[src/rtl/regfile_write_arbiter.sv]
// Shares one register-file write port between the WB stage (A, priority) and a
// FIFO-buffered long-latency source (B), with an anti-starvation bound on A.
module regfile_write_arbiter #(
  parameter int XLEN         = 64,
  parameter int AW           = 5,
  parameter int FIFO_DEPTH   = 2,
  parameter int STARVE_LIMIT = 3
) (
  input  logic                          clk,
  input  logic                          reset,
  input  logic                          wb_valid,
  input  logic [AW-1:0]                 wb_rd,
  input  logic [XLEN-1:0]               wb_data,
  output logic                          wb_ready,
  input  logic                          mu_valid,
  input  logic [AW-1:0]                 mu_rd,
  input  logic [XLEN-1:0]               mu_data,
  output logic                          mu_ready,
  output logic                          regWrite,
  output logic [AW-1:0]                 rd,
  output logic [XLEN-1:0]               writeData,
  output logic [$clog2(FIFO_DEPTH):0]   pend_count
);

  localparam int PW = $clog2(FIFO_DEPTH);
  localparam int CW = PW + 1;
  localparam int SW = $clog2(STARVE_LIMIT + 1);

  logic [AW-1:0]   mem_rd_r   [FIFO_DEPTH];
  logic [XLEN-1:0] mem_data_r [FIFO_DEPTH];
  logic [PW-1:0]   wr_ptr_r;
  logic [PW-1:0]   rd_ptr_r;
  logic [CW-1:0]   count_r;
  logic [SW-1:0]   starve_cnt_r;

  logic fifo_nonempty_s;
  logic grant_a_s;
  logic grant_b_s;
  logic push_s;

  // Ready, grant and push decisions from state at cycle start
  always_comb begin
    fifo_nonempty_s = (count_r != {CW{1'b0}});
    mu_ready        = (count_r < CW'(FIFO_DEPTH));
    wb_ready        = !(fifo_nonempty_s && (starve_cnt_r == SW'(STARVE_LIMIT)));
    grant_a_s       = wb_valid && wb_ready;
    grant_b_s       = !grant_a_s && fifo_nonempty_s;
    push_s          = mu_valid && mu_ready;
  end

  assign pend_count = count_r;

  // FIFO storage; contents are don't-care while the entry is not counted
  always_ff @(posedge clk) begin
    if (push_s) begin
      mem_rd_r[wr_ptr_r]   <= mu_rd;
      mem_data_r[wr_ptr_r] <= mu_data;
    end
  end

  // FIFO pointers, occupancy and starvation counter
  always_ff @(posedge clk) begin
    if (!reset) begin
      wr_ptr_r     <= {PW{1'b0}};
      rd_ptr_r     <= {PW{1'b0}};
      count_r      <= {CW{1'b0}};
      starve_cnt_r <= {SW{1'b0}};
    end else begin
      if (push_s) wr_ptr_r <= wr_ptr_r + PW'(1);
      if (grant_b_s) rd_ptr_r <= rd_ptr_r + PW'(1);
      case ({push_s, grant_b_s})
        2'b10:   count_r <= count_r + CW'(1);
        2'b01:   count_r <= count_r - CW'(1);
        default: count_r <= count_r;
      endcase
      // Counts A grants that bypassed a waiting B entry; B grant or empty FIFO clears it
      if (grant_b_s || !fifo_nonempty_s)
        starve_cnt_r <= {SW{1'b0}};
      else if (grant_a_s && (starve_cnt_r != SW'(STARVE_LIMIT)))
        starve_cnt_r <= starve_cnt_r + SW'(1);
      else
        starve_cnt_r <= starve_cnt_r;
    end
  end

  // Registered write port; x0 targets are consumed but never enabled
  always_ff @(posedge clk) begin
    if (!reset) begin
      regWrite  <= 1'b0;
      rd        <= {AW{1'b0}};
      writeData <= {XLEN{1'b0}};
    end else if (grant_a_s) begin
      regWrite  <= (wb_rd != {AW{1'b0}});
      rd        <= wb_rd;
      writeData <= wb_data;
    end else if (grant_b_s) begin
      regWrite  <= (mem_rd_r[rd_ptr_r] != {AW{1'b0}});
      rd        <= mem_rd_r[rd_ptr_r];
      writeData <= mem_data_r[rd_ptr_r];
    end else begin
      regWrite  <= 1'b0;
    end
  end

endmodule

[config.mk]
export PLATFORM = asap7
export DESIGN_NAME = regfile_write_arbiter
export DESIGN_NICKNAME = d
export VERILOG_FILES = /design/src/rtl/regfile_write_arbiter.sv
export SDC_FILE = /design/constraint.sdc
export NUM_CORES = 1
export LEC_CHECK = 0
export BUFFER_PORTS_ARGS = -buffer_cell BUFx2_ASAP7_75t_R
export CAP_MARGIN = 20
export CORE_MARGIN = 2
export CORE_UTILIZATION = 35
export CORNER = TC
export DETAILED_ROUTE_END_ITERATION = 16
export PLACE_DENSITY = 0.61
export REMOVE_ABC_BUFFERS = 1
export SYNTH_ARGS = -nofsm -noshare
export SYNTH_HDL_FRONTEND = slang
export SYNTH_SLANG_ARGS = --single-unit
[constraint.sdc]
# times in ps, capacitances in fF
create_clock -name clk -period 740 [get_ports clk]
set_input_delay 37 -clock clk [delete_from_list [all_inputs] [get_ports clk]]
set_output_delay 37 -clock clk [all_outputs]
set_load 0.5 [all_outputs]
After elaboration in Yosys (flattened, before gate mapping)
Memories as Yosys holds them, arrays and structs flattened. A register that Yosys moved wholly into a read port is not among the register bits.
Cells that the tools add are included.
- bits in writable memories: 138
- output and inout port bits: 74
- memories: 2
- input port bits: 142
- bits in latches: 0
- bits in registers: 76
- word-level logic and storage cells: 48
- ROM bits: 0
- order comparisons: 1
- shift-type cells: 0
- add/subtract/negate cells: 5
- muxes and demuxes: 13
- div/mod/pow operators: 0
- bitwise operators: 1
- multipliers: 0
- equal/unequal tests: 4
- reduce and logical (&&, ||, !) cells: 15
- memory list (memory ; words ; bits a word ; rd ports ; clocked after memory_dff ; write ports ; RTL line ; source):
    mem_data_r ; 2 ; 64 ; 1 ; 1 ; 1 ; 30 ; logic [XLEN-1:0] mem_data_r [FIFO_DEPTH];
    mem_rd_r ; 2 ; 5 ; 1 ; 1 ; 1 ; 29 ; logic [AW-1:0] mem_rd_r [FIFO_DEPTH];
- operators with widths (kind ; count):
    $mux 64 ; 2
    $mux 5 ; 2
    $reduce_bool 5->1 ; 2
    $mux 1 ; 8
    $reduce_bool 2->1 ; 3
    $logic_and 1x1->1 ; 5
    $add 2x1->2 const B ; 2
    $eq 2x2->1 const B ; 2
    $pmux 2 s2 ; 1
    $logic_not 1->1 ; 3
    $add 1x1->1 const B ; 2
    $eq 2x1->1 const B ; 1
    $lt 2x2->1 const B ; 1
    $ne 2x2->1 const B ; 1
    $reduce_or 2->1 ; 1
    $sub 2x1->2 const B ; 1
    $logic_or 1x1->1 ; 1
    $not 1->1 ; 1

Longest topological paths before layout
Gate-level depths: netlist of the first run.
- word-level depth: 8
- gate-level depth with buffers: 7
- mapped depth without buffers: 5

Worst setup path after synthesis of the first run
OpenSTA, ideal clock, no wires.
- path kind: register -> register
- start point: reg count_r[1], in the netlist pend_count[1]
- end point: reg writeData[0]
- buffers on the path: 3
- required time: 719.7 ps
- setup slack: 492.5 ps
- period minus slack after synthesis: 247.5 ps
- data arrival time: 227.1 ps
- cell stages (with the launch flop): 8
- setup time: 20.3 ps
- cell sequence: DFFHQNx1 BUFx6f AND2x4 OAI21x1 AND3x2 BUFx12f BUFx12f AO32x2
- cells in the longest elaborated chain, start to end: 7
- elaborated cells between the ends (all ways): 8
- those cells by class: mux: 1; reduce/logical: 7
- RTL lines (item ; RTL line ; source):
    from (decl) ; 33 ; logic [CW-1:0] count_r;
    from (signal assigned) ; 66 ; count_r <= {CW{1'b0}};
    from (signal assigned) ; 72 ; 2'b10: count_r <= count_r + CW'(1);
    from (signal assigned) ; 73 ; 2'b01: count_r <= count_r - CW'(1);
    $reduce_bool 2->1 * ; 43 ; fifo_nonempty_s = (count_r != {CW{1'b0}});
    $logic_and 1x1->1 ; 45 ; wb_ready = !(fifo_nonempty_s && (starve_cnt_r == SW'(STARVE_LIMIT)));
    $logic_not 1->1 ; 45 ;
    $logic_and 1x1->1 ; 46 ; grant_a_s = wb_valid && wb_ready;
    $logic_not 1->1 ; 47 ; grant_b_s = !grant_a_s && fifo_nonempty_s;
    $logic_and 1x1->1 ; 47 ;
    $reduce_bool 2->1 (no source line) ; - ;
    to (signal assigned) ; 91 ; writeData <= {XLEN{1'b0}};
    to (signal assigned) ; 95 ; writeData <= wb_data;
    to (signal assigned) ; 99 ; writeData <= mem_data_r[rd_ptr_r];
    to (decl) ; 21 ; output logic [XLEN-1:0] writeData,
Every way passes the cells marked *; elsewhere a longest branch is shown, timed or not.
A chain may end at the register's enable or synchronous reset.

Worst setup path after layout of the first run
- start point: reg count_r[1], in the netlist pend_count[1]
- end point: reg writeData[50]
The elaborated chain is that of the path after synthesis.

==> metrics.md, run 1 <==
| Metric | Value |
|---|---|
| CORE AREA | 372 µm² |
| Slew at the pin closest to its max-slew limit | 276 ps |
| DR DRC count | 0 |
| GRT overflow | 0 |
| Leakage power figure | 0.153 µW |
| P&R area growth vs syn | 38.4% |
| Fin area | 183 µm² |
| Largest family of logic cells by synthesized area | compound AO/OA/AOI/OAI gates |
| Critical Path AT | 536 ps |
| Clock Tree Buf Depth | 3 |
| GR Util M2 | 16.5% |
| M2 WL | 1.40 mm |
| Vias in the first global route | 10100 |
| M4 usage in global routing | 3.08% |
| Simple-gate portion of the synthesized area | 20.0% |
| Width of the die | 23.5 µm |
| Core Rows | 71 |
| RePlAce Congestion | 0.540 |
| Area contributors post-synth | DFFHQNx1 47%, AO21x1 11%, NOR2x1 9.6% |
| WL M4 | 388 µm |
| Critical Path RT | 833 ps |
| Largest net degree at the start of global routing | 140 |
| Hold Path Origin | mu_data[31] |
| Clk root buf | BUFx4 |
| Setup crit end kind | flop |
| First-pass GRT wire length | 5.39 mm |
| Synth top area share | 47.3% |
| Crit path kind | reg -> reg |
| Share of layout cells above drive strength 1 | 48.9% |
| Inserted Diodes | 0 |
| Die height | 23.5 µm |
| Worst r2r src | pend_count[1]$_SDFFE_PN0P_ |
| Via density | 6.48 |
| CP max FO | 39 |
| Outcome | completed |
| Compound-Gate Fraction of Synth Area | 23.9% |
| Area after DPL | 146 µm² |
| Post-synth top area cell | DFFHQNx1 |
| Period utilisation layout | 59.8% |
| Final core area utilization | 49.3% |
| DRT antenna net count | 0 |
| DP HPWL | 2.07 mm |
| Adder-cell share of the synthesized area | 0% |
| Final TNS setup | 0 ps |
| Post-DR wirelength/cell | 2.08 µm |
| Worst Skew | 8.98 ps |
| Avg Inst Size Synth | 0.133 µm² |
| Reg-to-reg setup timing slack | 298 ps |
| Peak supply drop | 0.00131 V |
| Post-CTS setup buffer count | 0 |
| Worst hold-check path type | in -> reg |
| Boundary Pins | 216 |
| Seq/Total Area, Yosys | 47.3% |
| Minimum clock period | 442 ps |
| Most frequent cells in the layout | 644 x BUFx2, 214 x DFFHQNx1, 162 x AO21x1 |
| Initial Utilization | 35.7% |
| Busiest grt layer | M2 |
| P per Cell Area | 5390 nW/µm² |
| Vias | 11300 |
| Worst Hold Path Cells | 5 |
| Cts repair resizes | 0 |
| Count of final hold-check violations | 0 |
| Max-slew violations | 0 |
| Pre-Repair DR Iteration Count | 4 |
| XOR/XNOR Fraction of Synth Area | 0.242% |
| CTS clock-pin slew for the worst setup and hold paths | 16 ps |
| Max Clock Freq | 2260 MHz |
| Syn Std Cell Area | 132 µm² |
| Total power | 989 µW |
| Distinct cell type count after synthesis | 29 |
| Yosys warnings | 1 |
| RSZ-0062 raised after global routing | false |
| Reg2reg end | writeData[50]$_SDFFE_PN0P_ |
| Finish-stage setup viols | 0 |
| TritonCTS buffer count | 27 |
| MaxCap Viol Count | 0 |
| Most common cell after layout, fill and taps aside | BUFx2 |
| # fillers | 1838 |
| Die area | 550 µm² |
| DRT iter0 DRCs | 239 |
| M3 usage | 14.3% |
| WHS | 9.25 ps |
| PortBufs | 215 |
| Wire length on M3 | 1.65 mm |
| Synthesis-stage register bit count | 215 |
| Clock Latency Late Sink | 101 ps |
| Post-synthesis cell count | 999 |
| Slew headroom | 13.7% |
| Gr usage total | 7.46% |
| Hold EP | mem_data_r[0][31]$_DFFE_PP_ |
| Total wire length | 3.63 mm |
| H-tree Lvls | 1 |
| TritonCTS clock tree | built |
| Worst Reg2Reg Path Length in Cells | 5 |
| Nets | 1727 |
| CTS sink count | 215 |
| Nature of the critical path startpoint | flop |
metrics by stage:
step	worst slack (ps)	cells
after floorplan	59.2	914
after global placement	315	1278
after detailed placement	312	1278
after CTS	306	1591
after global routing	282	1744
final	298	1744
area by class of cell:
type / count / area [µm²] / share of cell area (%)
timing repair buffer: 642 / 47.9 / 26.1
multi-input combinational: 610 / 58.4 / 31.9
inverter: 89 / 3.94 / 2.15
sequential: 215 / 62.7 / 34.2
clock inverter: 1 / 0.0729 / 0.0398
clock buffer: 45 / 6.12 / 3.34
tap: 142 / 4.14 / 2.26
sequential cells by signal, summed over array words and instances, names as in the netlist, named ones only:
signal and flops:
starve_cnt_r 2, writeData 64, mem_data_r 128, regWrite 1, pend_count 2, mem_rd_r 10
wr_ptr_r 1, rd 5, rd_ptr_r 1
where the power goes:
group / total, µW / internal [µW] / switching (µW)
combinational: 244 / 145 / 98.1
clock: 272 / 148 / 123
sequential: 474 / 433 / 40.9
cells in the mapped netlist, drive strengths merged:
cell type  instances
AO32              96
OR5                1
DFFHQN           215
AND2              12
BUF               85
AND4               3
AND3               2
AO222              2
OA211             34
AO21             162
OA21               7
OR3               19
OAI21              5
AOI21              2
NAND2            113
XNOR2              1
XOR2               1
NOR2             146
INV               89
OR2                4
worst max-delay path by stage:
stage / slack (ps) / cells past startpoint / start / endpoint
3_3_place_gp: 315 / 5 / pend_count[1]$_SDFFE_PN0P_ / writeData[31]$_SDFFE_PN0P_
2_1_floorplan: 59 / 2 / pend_count[1]$_SDFFE_PN0P_ / wr_ptr_r$_SDFFE_PN0P_
5_1_grt: 282 / 5 / pend_count[1]$_SDFFE_PN0P_ / writeData[50]$_SDFFE_PN0P_
6_report: 298 / 5 / pend_count[1]$_SDFFE_PN0P_ / writeData[50]$_SDFFE_PN0P_
3_5_place_dp: 312 / 5 / pend_count[1]$_SDFFE_PN0P_ / writeData[55]$_SDFFE_PN0P_
4_1_cts: 306 / 5 / pend_count[1]$_SDFFE_PN0P_ / writeData[55]$_SDFFE_PN0P_
per-layer routing:
layer  vias to the layer above  part of all wire (%)
M7                           -                     0
M6                           0                     0
M5                           0                   5.3
M4                         145                    11
M3                         658                    45
M2                        5917                    39
M1                        4580                     -
repair_timing:
| action | in CTS | in global routing |
|---|---|---|
| hold buffers | 267 | 151 |
| hold endpoints to repair | 213 | 82 |
| endpoints found under the setup margin | 0 | 0 |
critical path: stages, from the launching register on:
cell      delay (ps)
DFFHQNx1          85
NAND2x2           71
NOR2x1           115
BUFx6f            65
AO32x1            43
AO32x2            36
kinds of logic (layout without fill, tap and decap cells):
logic type                Yosys count  count (layout)
and+or+nand+nor                   300             300
DFF                               215             215
buffers and inverters             174             777
xor gates and xnor gates            2               2
AOI/OAI and AO/OA                 308             308
Note: power is estimated with default switching activity, not from simulation.
==> inputs of run 2 (changes only) <==
--- a/config.mk
+++ b/config.mk
@@ -5,13 +5,14 @@
 export SDC_FILE = /design/constraint.sdc
 export NUM_CORES = 1
 export LEC_CHECK = 0
+export ABC_AREA = 1
 export BUFFER_PORTS_ARGS = -buffer_cell BUFx2_ASAP7_75t_R
 export CAP_MARGIN = 20
 export CORE_MARGIN = 2
 export CORE_UTILIZATION = 35
 export CORNER = TC
 export DETAILED_ROUTE_END_ITERATION = 16
-export PLACE_DENSITY = 0.61
+export PLACE_DENSITY = 0.62
 export REMOVE_ABC_BUFFERS = 1
 export SYNTH_ARGS = -nofsm -noshare
 export SYNTH_HDL_FRONTEND = slang
==> constraint.sdc (replaced) <==
# times in ps, capacitances in fF
create_clock -name clk -period 350 [get_ports clk]
set_input_delay 17.5 -clock clk [delete_from_list [all_inputs] [get_ports clk]]
set_output_delay 17.5 -clock clk [all_outputs]
set_load 0.5 [all_outputs]
==> run 2 against run 1 <==
- routed wire length up 3.3%
- sequential power increased by 110%
- critical path type unchanged
- cell count up 22%
- largest cell class is now multi-input combinational cells
- synthesized cell count is 14% higher
- critical path depth rose by 2
- highest routed layer unchanged
- clock skew down 1.4 ps
- via count up 12%
- final area increased by 17%
- register-to-register slack worse by 320 ps
- global-route usage fell by 0.80 points
- clock-buffer cell count unchanged
- the flow now finishes with violations (setup timing)
==> metrics.md, run 2 <==
| Metric | Value |
|---|---|
| CP most frequent cell | BUFx2 |
| DR DRC count | 0 (unchanged) |
| Count of final hold-check violations | 0 (unchanged) |
| Critical Path AT | 457 ps (-78 ps) |
| Fin area | 214 µm² (+17%) |
| Yosys warnings | 1 (unchanged) |
| Worst Skew | 7.62 ps (-1.36 ps) |
| RePlAce Congestion | 0.527 (-2.4%) |
| Vias | 12700 (+12%) |
| Comb pwr share | 30.2% (+5.6 points) |
| Pint | 1600 µW (+120%) |
| Max-slew violations | 0 (unchanged) |
| Max reg flops | 128 (unchanged) |
| Worst Reg2Reg Path Length in Cells | 7 (+2) |
| # fillers | 1937 (+5.4%) |
| Pre-Repair DR Iteration Count | 4 (unchanged) |
| Switching power | 648 µW (+150%) |
| P&R area growth vs syn | 47.8% |
| Boundary Pins | 216 (unchanged) |
| CTS clock-pin slew for the worst setup and hold paths | 16 ps (about the same) |
| Most frequent cells in the layout | 862 x BUFx2, 213 x DFFHQNx1, 163 x INVx1 |
| CP Cell Sequence | NAND2x2 > AOI21x1 > BUFx10 > AOI22x1 > BUFx2 > OAI21x1 > BUFx2 |
| Avg Inst Size Synth | 0.127 µm² (-4.2%) |
| Total wire length | 3.76 mm (+3.3%) |
| Minimum clock period | 367 ps (-74.9 ps) |
| Gr usage total | 6.65% (-0.80 points) |
| WHS | 4.96 ps (-4.29 ps) |
| P per Cell Area | 10500 nW/µm² (+95%) |
| Vias in the first global route | 10600 (+4.8%) |
| Final core area utilization | 52.8% (+3.5 points) |
| Critical Path RT | 440 ps (-393 ps) |
| Clock Tree Buf Depth | 3 (unchanged) |
| Crit path kind | reg -> reg |
| Ys async rst share | 0% (unchanged) |
| MaxCap Viol Count | 0 (unchanged) |
| Adder-cell share of the synthesized area | 0% (unchanged) |
| Period utilisation layout | 105% (+45 points) |
| Worst Hold Path Cells | 8 (+3) |
| CTS sink count | 215 (unchanged) |
| Via density | 5.98 (-7.8%) |
| Top cells by count, synth | 215 x DFFHQNx1, 164 x INVx1, 146 x NAND2x1, 118 x OAI21x1, 103 x AO21x1 |
| DRT antenna net count | 0 (unchanged) |
| Area after DPL | 161 µm² (+11%) |
| CP max FO | 69 (+77%) |
| First-pass GRT wire length | 5.28 mm (-1.9%) |
| Syn Std Cell Area | 145 µm² (+9.1%) |
| Seq/Total Area, Yosys | 43.4% (-4.0 points) |
| Die height | 24.3 µm (+3.7%) |
| Slew headroom | 24.7% (+11 points) |
| PortBufs | 215 (unchanged) |
| Initial Utilization | 35.7% (+0.083 points) |
| Most common cell after layout, fill and taps aside | BUFx2 |
| Number of cells on the critical path | 7 (+2) |
| Compound-Gate Fraction of Synth Area | 28.1% (+4.2 points) |
| Outcome | complete, but fails checks |
| DP HPWL | 2.26 mm (+9.1%) |
| Failing checks | setup timing |
| Top-count cell post-synth | DFFHQNx1 |
| Worst path max stage delay | 75 ps (-40 ps) |
| TritonCTS clock tree | built |
| Nature of the critical path startpoint | flop |
| Post-synthesis cell count | 1138 (+14%) |
| Distinct cell type count after synthesis | 22 (-24%) |
| Simple-gate portion of the synthesized area | 18.6% (-1.3 points) |
| CP top delay family | buffers and inverters |
| DRT iter0 DRCs | 140 (-41%) |
| XOR/XNOR Fraction of Synth Area | 0.111% (-0.13 points) |
| Largest family of logic cells by synthesized area | compound AO/OA/AOI/OAI gates |
| Total power | 2250 µW (+130%) |
| Share of layout cells above drive strength 1 | 50.9% (+2.0 points) |
| Finish-stage setup viols | 11 (+11) |
| Inserted Diodes | 0 (unchanged) |
| Peak supply drop | 0.00285 V (+120%) |
| Post-DR wirelength/cell | 1.77 µm (-15%) |
| Clk root buf | BUFx4 |
| Area contributors post-synth | DFFHQNx1 43%, OAI21x1 9.5%, NAND2x1 8.8% |
| H-tree Lvls | 1 (unchanged) |
| Width of the die | 24.3 µm (+3.7%) |
| Max stage delay cell, worst path | DFFHQNx2 |
| Slack of the critical path | -17.3 ps (-315 ps) |
| Most used DFF post-synth | DFFHQNx1 |
| Die area | 592 µm² (+7.5%) |
| Setup crit end kind | flop |
| Max Clock Freq | 2720 MHz (+20%) |
| CORE AREA | 405 µm² (+8.9%) |
| Clock Latency Late Sink | 98 ps (-2 ps) |
| Core Rows | 74 (+4.2%) |
| Synth top area share | 43.4% (-4.0 points) |
| Largest registers | mem_data_r x128, writeData x64, mem_rd_r x10 |
| Post-synth top area cell | DFFHQNx1 |
| Largest net degree at the start of global routing | 75 (-46%) |
| GRT overflow | 0 (unchanged) |
| Slew at the pin closest to its max-slew limit | 241 ps (-35.1 ps) |
| Worst Path Buf+Inv | 3 (+2) |
| Seq pwr share | 44.2% (-3.7 points) |
| Clock Power Share | 25.6% (-1.9 points) |
| Leakage power figure | 0.181 µW (+18%) |
| Most flops, register | mem_data_r |
| TritonCTS buffer count | 27 (unchanged) |
| Sw Share | 28.8% (+2.3 points) |
| Worst hold-check path type | in -> reg |
| Synthesis-stage register bit count | 215 (unchanged) |
| Final TNS setup | -107 ps (-107 ps) |
| Nets | 2104 (+22%) |
[run 2: metrics by stage]
stage / std cells / setup WS, ps
2_1_floorplan: 1057 / -526
3_3_place_gp: 1446 / 55.4
3_5_place_dp: 1446 / 51.2
4_1_cts: 1790 / 26.7
5_1_grt: 2126 / -6.68
6_report: 2126 / -17.3
[run 2: path summary, 6_finish.rpt]
check,from,endpoint,slack (ps)
worst max-delay path,pend_count[1]$_SDFFE_PN0P_,writeData[9]$_SDFFE_PN0P_,-17
worst min-delay path,wb_data[24],writeData[24]$_SDFFE_PN0P_,5
worst max register to register,pend_count[1]$_SDFFE_PN0P_,writeData[9]$_SDFFE_PN0P_,-17
worst min register to register,starve_cnt_r[0]$_SDFFE_PP0P_,starve_cnt_r[0]$_SDFFE_PP0P_,65
[run 2: final cells by class]
cell class / instances / area [µm²] / share of cell area, %
multi-input cells: 677 / 67.8 / 31.7
well taps: 148 / 4.32 / 2.02
inverters: 165 / 7.26 / 3.40
repair buffers: 876 / 65.5 / 30.6
flip-flops and latches: 215 / 62.7 / 29.4
clock buffers: 45 / 6.17 / 2.89
[run 2: routing by layer]
layer  global-route usage, %  vias up  routed length, µm
M1                         -     5306                  -
M2                      15.2     6677               1420
M3                      12.8      581               1790
M4                      2.65      141                345
M5                      1.81        0                194
M6                         0        0                  0
M7                         0        -                  0
[run 2: kinds of logic after synthesis]
family / count (synthesis)
AOI/OAI and AO/OA: 370
xor gates and xnor gates: 1
buffers and inverters: 246
DFF: 215
and+or+nand+nor: 306
[run 2: worst min-delay path, stage by stage]
cell and delay, ps:
BUFx2 16, BUFx2 18, BUFx2 18, INVx1 7, BUFx2 16, NAND2x1 8
OAI21x1 7, AOI21x1 8
[run 2: repair_timing]
action / CTS / global route
endpoints found under the hold margin: 215 / 165
endpoints found under the setup margin: 0 / 9
setup buffers: 0 / 0
hold buffers: 299 / 336
resized for setup: 0 / 1
[run 2: power by group through the flow]
| stage | clock network, µW | registers (µW) | logic (µW) |
|---|---|---|---|
| floorplan | 0 | 1020 | 433 |
| global placement | 0 | 1010 | 514 |
| detailed placement | 0 | 1010 | 516 |
| CTS | 583 | 993 | 597 |
| global route | 611 | 999 | 715 |
| finish | 575 | 993 | 678 |
==> inputs of run 3 (changes only) <==
--- a/config.mk
+++ b/config.mk
@@ -5,14 +5,13 @@
 export SDC_FILE = /design/constraint.sdc
 export NUM_CORES = 1
 export LEC_CHECK = 0
-export ABC_AREA = 1
 export BUFFER_PORTS_ARGS = -buffer_cell BUFx2_ASAP7_75t_R
 export CAP_MARGIN = 20
 export CORE_MARGIN = 2
 export CORE_UTILIZATION = 35
 export CORNER = TC
 export DETAILED_ROUTE_END_ITERATION = 16
-export PLACE_DENSITY = 0.62
+export PLACE_DENSITY = 0.63
 export REMOVE_ABC_BUFFERS = 1
 export SYNTH_ARGS = -nofsm -noshare
 export SYNTH_HDL_FRONTEND = slang
==> run 3 against run 2 <==
- highest routed layer unchanged
- via count shrank 4.7%
- final area is 8.9% lower
- sequential power about the same
- global-route usage rose by 0.89 points
- the flow now finishes without violations
- routed wire length rose by 2.9%
- hold slack worse by 0.64 ps
- combinational power down 18%
- cell count decreased by 10%
- clock-buffer cell count down 1
- critical path type unchanged
==> metrics.md, run 3 (synthesis results as in run 1) <==
| Metric | Value |
|---|---|
| Vias in the first global route | 10100 (-5.0%) |
| Minimum clock period | 322 ps (-45.8 ps) |
| Vias | 12100 (-4.7%) |
| Largest net degree at the start of global routing | 80 (+6.7%) |
| Total power | 2130 µW (-5.1%) |
| Wire length on M3 | 1.82 mm (+1.3%) |
| DRT antenna net count | 0 (unchanged) |
| WL M4 | 478 µm (+39%) |
| RSZ-0062 raised after global routing | false |
| Outcome | completed |
| DP HPWL | 2.23 mm (-1.2%) |
| Boundary Pins | 216 (unchanged) |
| Worst Skew | 6.25 ps (-1.37 ps) |
| Critical Path AT | 415 ps (-42 ps) |
| Post-DR wirelength/cell | 2.03 µm (+15%) |
| Inserted Diodes | 0 (unchanged) |
| Layout Cells excl Fill | 1903 (-10%) |
| Nature of the critical path startpoint | flop |
| Cts repair resizes | 0 (unchanged) |
| Most frequent cells in the layout | 795 x BUFx2, 214 x DFFHQNx1, 162 x AO21x1 |
| P per Cell Area | 10900 nW/µm² (+4.2%) |
| Worst Hold Path Cells | 5 (-3) |
| Slew headroom | 37.4% (+13 points) |
| Peak supply drop | 0.00299 V (+5.0%) |
| Number of cells on the critical path | 7 (unchanged) |
| CTS sink count | 215 (unchanged) |
| TritonCTS buffer count | 27 (unchanged) |
| Setup crit end kind | flop |
| Largest registers | mem_data_r x128, writeData x64, mem_rd_r x10 |
| RePlAce Congestion | 0.537 (+1.9%) |
| CP max FO | 45 (-35%) |
| Worst Path Buf+Inv | 3 (unchanged) |
| DRT iter0 DRCs | 239 (+71%) |
| Gr usage total | 7.55% (+0.89 points) |
| Most flops, register | mem_data_r |
| Critical path launch point | pend_count[0]$_SDFFE_PN0P_ |
| MaxCap Viol Count | 0 (unchanged) |
| Nets | 1886 (-10%) |
| Die height | 23.5 µm (-3.6%) |
| Core Rows | 71 (-4.1%) |
| WHS | 4.32 ps (-0.639 ps) |
| Max-slew violations | 0 (unchanged) |
| # fillers | 1777 (-8.3%) |
| Final TNS setup | 0 ps (+107 ps) |
| Most common cell after layout, fill and taps aside | BUFx2 |
| Leakage power figure | 0.165 µW (-8.8%) |
| CORE AREA | 372 µm² (-8.1%) |
| Slack of the critical path | 28.5 ps (+45.8 ps) |
| Critical Path RT | 444 ps (+4 ps) |
| First-pass GRT wire length | 5.44 mm (+2.9%) |
| Period utilisation layout | 91.9% (-13 points) |
| Reg2reg end | writeData[25]$_SDFFE_PN0P_ |
| CP top delay family | flip-flops |
| CTS clock-pin slew for the worst setup and hold paths | 16 ps (about the same) |
| Worst hold-check path type | in -> reg |
| DR DRC count | 0 (unchanged) |
| Max reg flops | 128 (unchanged) |
| PortBufs | 215 (unchanged) |
| Slew at the pin closest to its max-slew limit | 200 ps (-40.8 ps) |
| Hold Buf Count CTS | 268 (-10%) |
| Clock Tree Buf Depth | 3 (unchanged) |
| TritonCTS clock tree | built |
| Post-CTS setup buffer count | 0 (unchanged) |
| Placed cell count | 1291 (-11%) |
| Worst path max stage delay | 80 ps (+5 ps) |
| P&R area growth vs syn | 46.9% |
| Worst r2r src | pend_count[0]$_SDFFE_PN0P_ |
| Setup Slack @ Placement | 60.1 ps (+8.89 ps) |
| M2 WL | 1.40 mm (-1.5%) |
| Via density | 6.37 (+6.5%) |
| Clock Latency Late Sink | 100 ps (+2 ps) |
| Count of final hold-check violations | 0 (unchanged) |
| Clk root buf | BUFx4 |
| Share of layout cells above drive strength 1 | 53.5% (+2.6 points) |
| Total wire length | 3.87 mm (+2.9%) |
| Max stage delay cell, worst path | DFFHQNx1 |
| Max Clock Freq | 3110 MHz (+14%) |
| Initial Utilization | 35.7% (-0.083 points) |
| Worst setup endpoint | writeData[25]$_SDFFE_PN0P_ |
| H-tree Lvls | 1 (unchanged) |
| Worst Reg2Reg Path Length in Cells | 7 (unchanged) |
| CP Cell Sequence | NAND2x2 > NOR2x1 > BUFx6f > AO32x1 > BUFx2 > AO32x1 > BUFx2 |
| Finish-stage setup viols | 0 (-11) |
| Crit path kind | reg -> reg |
| Reg-to-reg setup timing slack | 28 ps (+46 ps) |
| Width of the die | 23.5 µm (-3.6%) |
| Pre-Repair DR Iteration Count | 4 (unchanged) |
| Die area | 550 µm² (-7.0%) |
| GRT overflow | 0 (unchanged) |
==> run 3: worst register-to-register path, stage by stage, from the launching register on <==
cell and delay, ps:
DFFHQNx1 80, NAND2x2 45, NOR2x1 27, BUFx6f 36
AO32x1 61, BUFx2 19, AO32x1 28, BUFx2 20
==> run 3: where the power goes <==
group | internal [µW] | leakage (µW) | total, µW | switching (µW)
combinational | 337 | 0.108 | 559 | 222
sequential | 915 | 0.0492 | 1000 | 86.6
clock | 309 | 0.00778 | 571 | 262
total | 1560 | 0.165 | 2130 | 570
==> run 3: stage by stage <==
step | cell area, µm² | utilization [%]
final | 195 | 52.4
after global routing | 195 | 52.4
after CTS | 173 | 46.5
after detailed placement | 147 | 39.6
after global placement | 147 | 39.6
after floorplan | 125 | -
==> run 3: layout make-up <==
class                      instances  area [µm²]  share of cell area, %
clock buffer                      44        5.96                   3.06
timing repair buffer             801        59.4                   30.5
inverter                          89        3.92                   2.01
sequential                       215        62.7                   32.2
multi-input combinational        610        58.4                   30.0
clock inverter                     2       0.146                 0.0749
tap                              142        4.14                   2.13
==> run 3: metal layers <==
| layer | track usage (%) | up-vias | share of wire, % |
|---|---|---|---|
| M7 | 0 | - | 0 |
| M5 | 2.16 | 0 | 4.4 |
| M3 | 14.6 | 778 | 47 |
| M6 | 0 | 0 | 0 |
| M1 | - | 4898 | - |
| M4 | 3.76 | 155 | 12 |
| M2 | 16.5 | 6282 | 36 |
==> run 3: how the worst min path moves through the flow <==
| stage | startpoint | slack, ps | end |
|---|---|---|---|
| 2_1_floorplan | wb_valid | 20 | starve_cnt_r[1]$_SDFFE_PP0P_ |
| 3_3_place_gp | mu_data[34] | 44 | mem_data_r[1][34]$_DFFE_PP_ |
| 3_5_place_dp | mu_data[45] | 44 | mem_data_r[1][45]$_DFFE_PP_ |
| 4_1_cts | mu_rd[2] | -63 | mem_rd_r[1][2]$_DFFE_PP_ |
| 5_1_grt | wb_rd[2] | 0.2 | regWrite$_SDFF_PN0_ |
| 6_report | wb_rd[2] | 4 | regWrite$_SDFF_PN0_ |
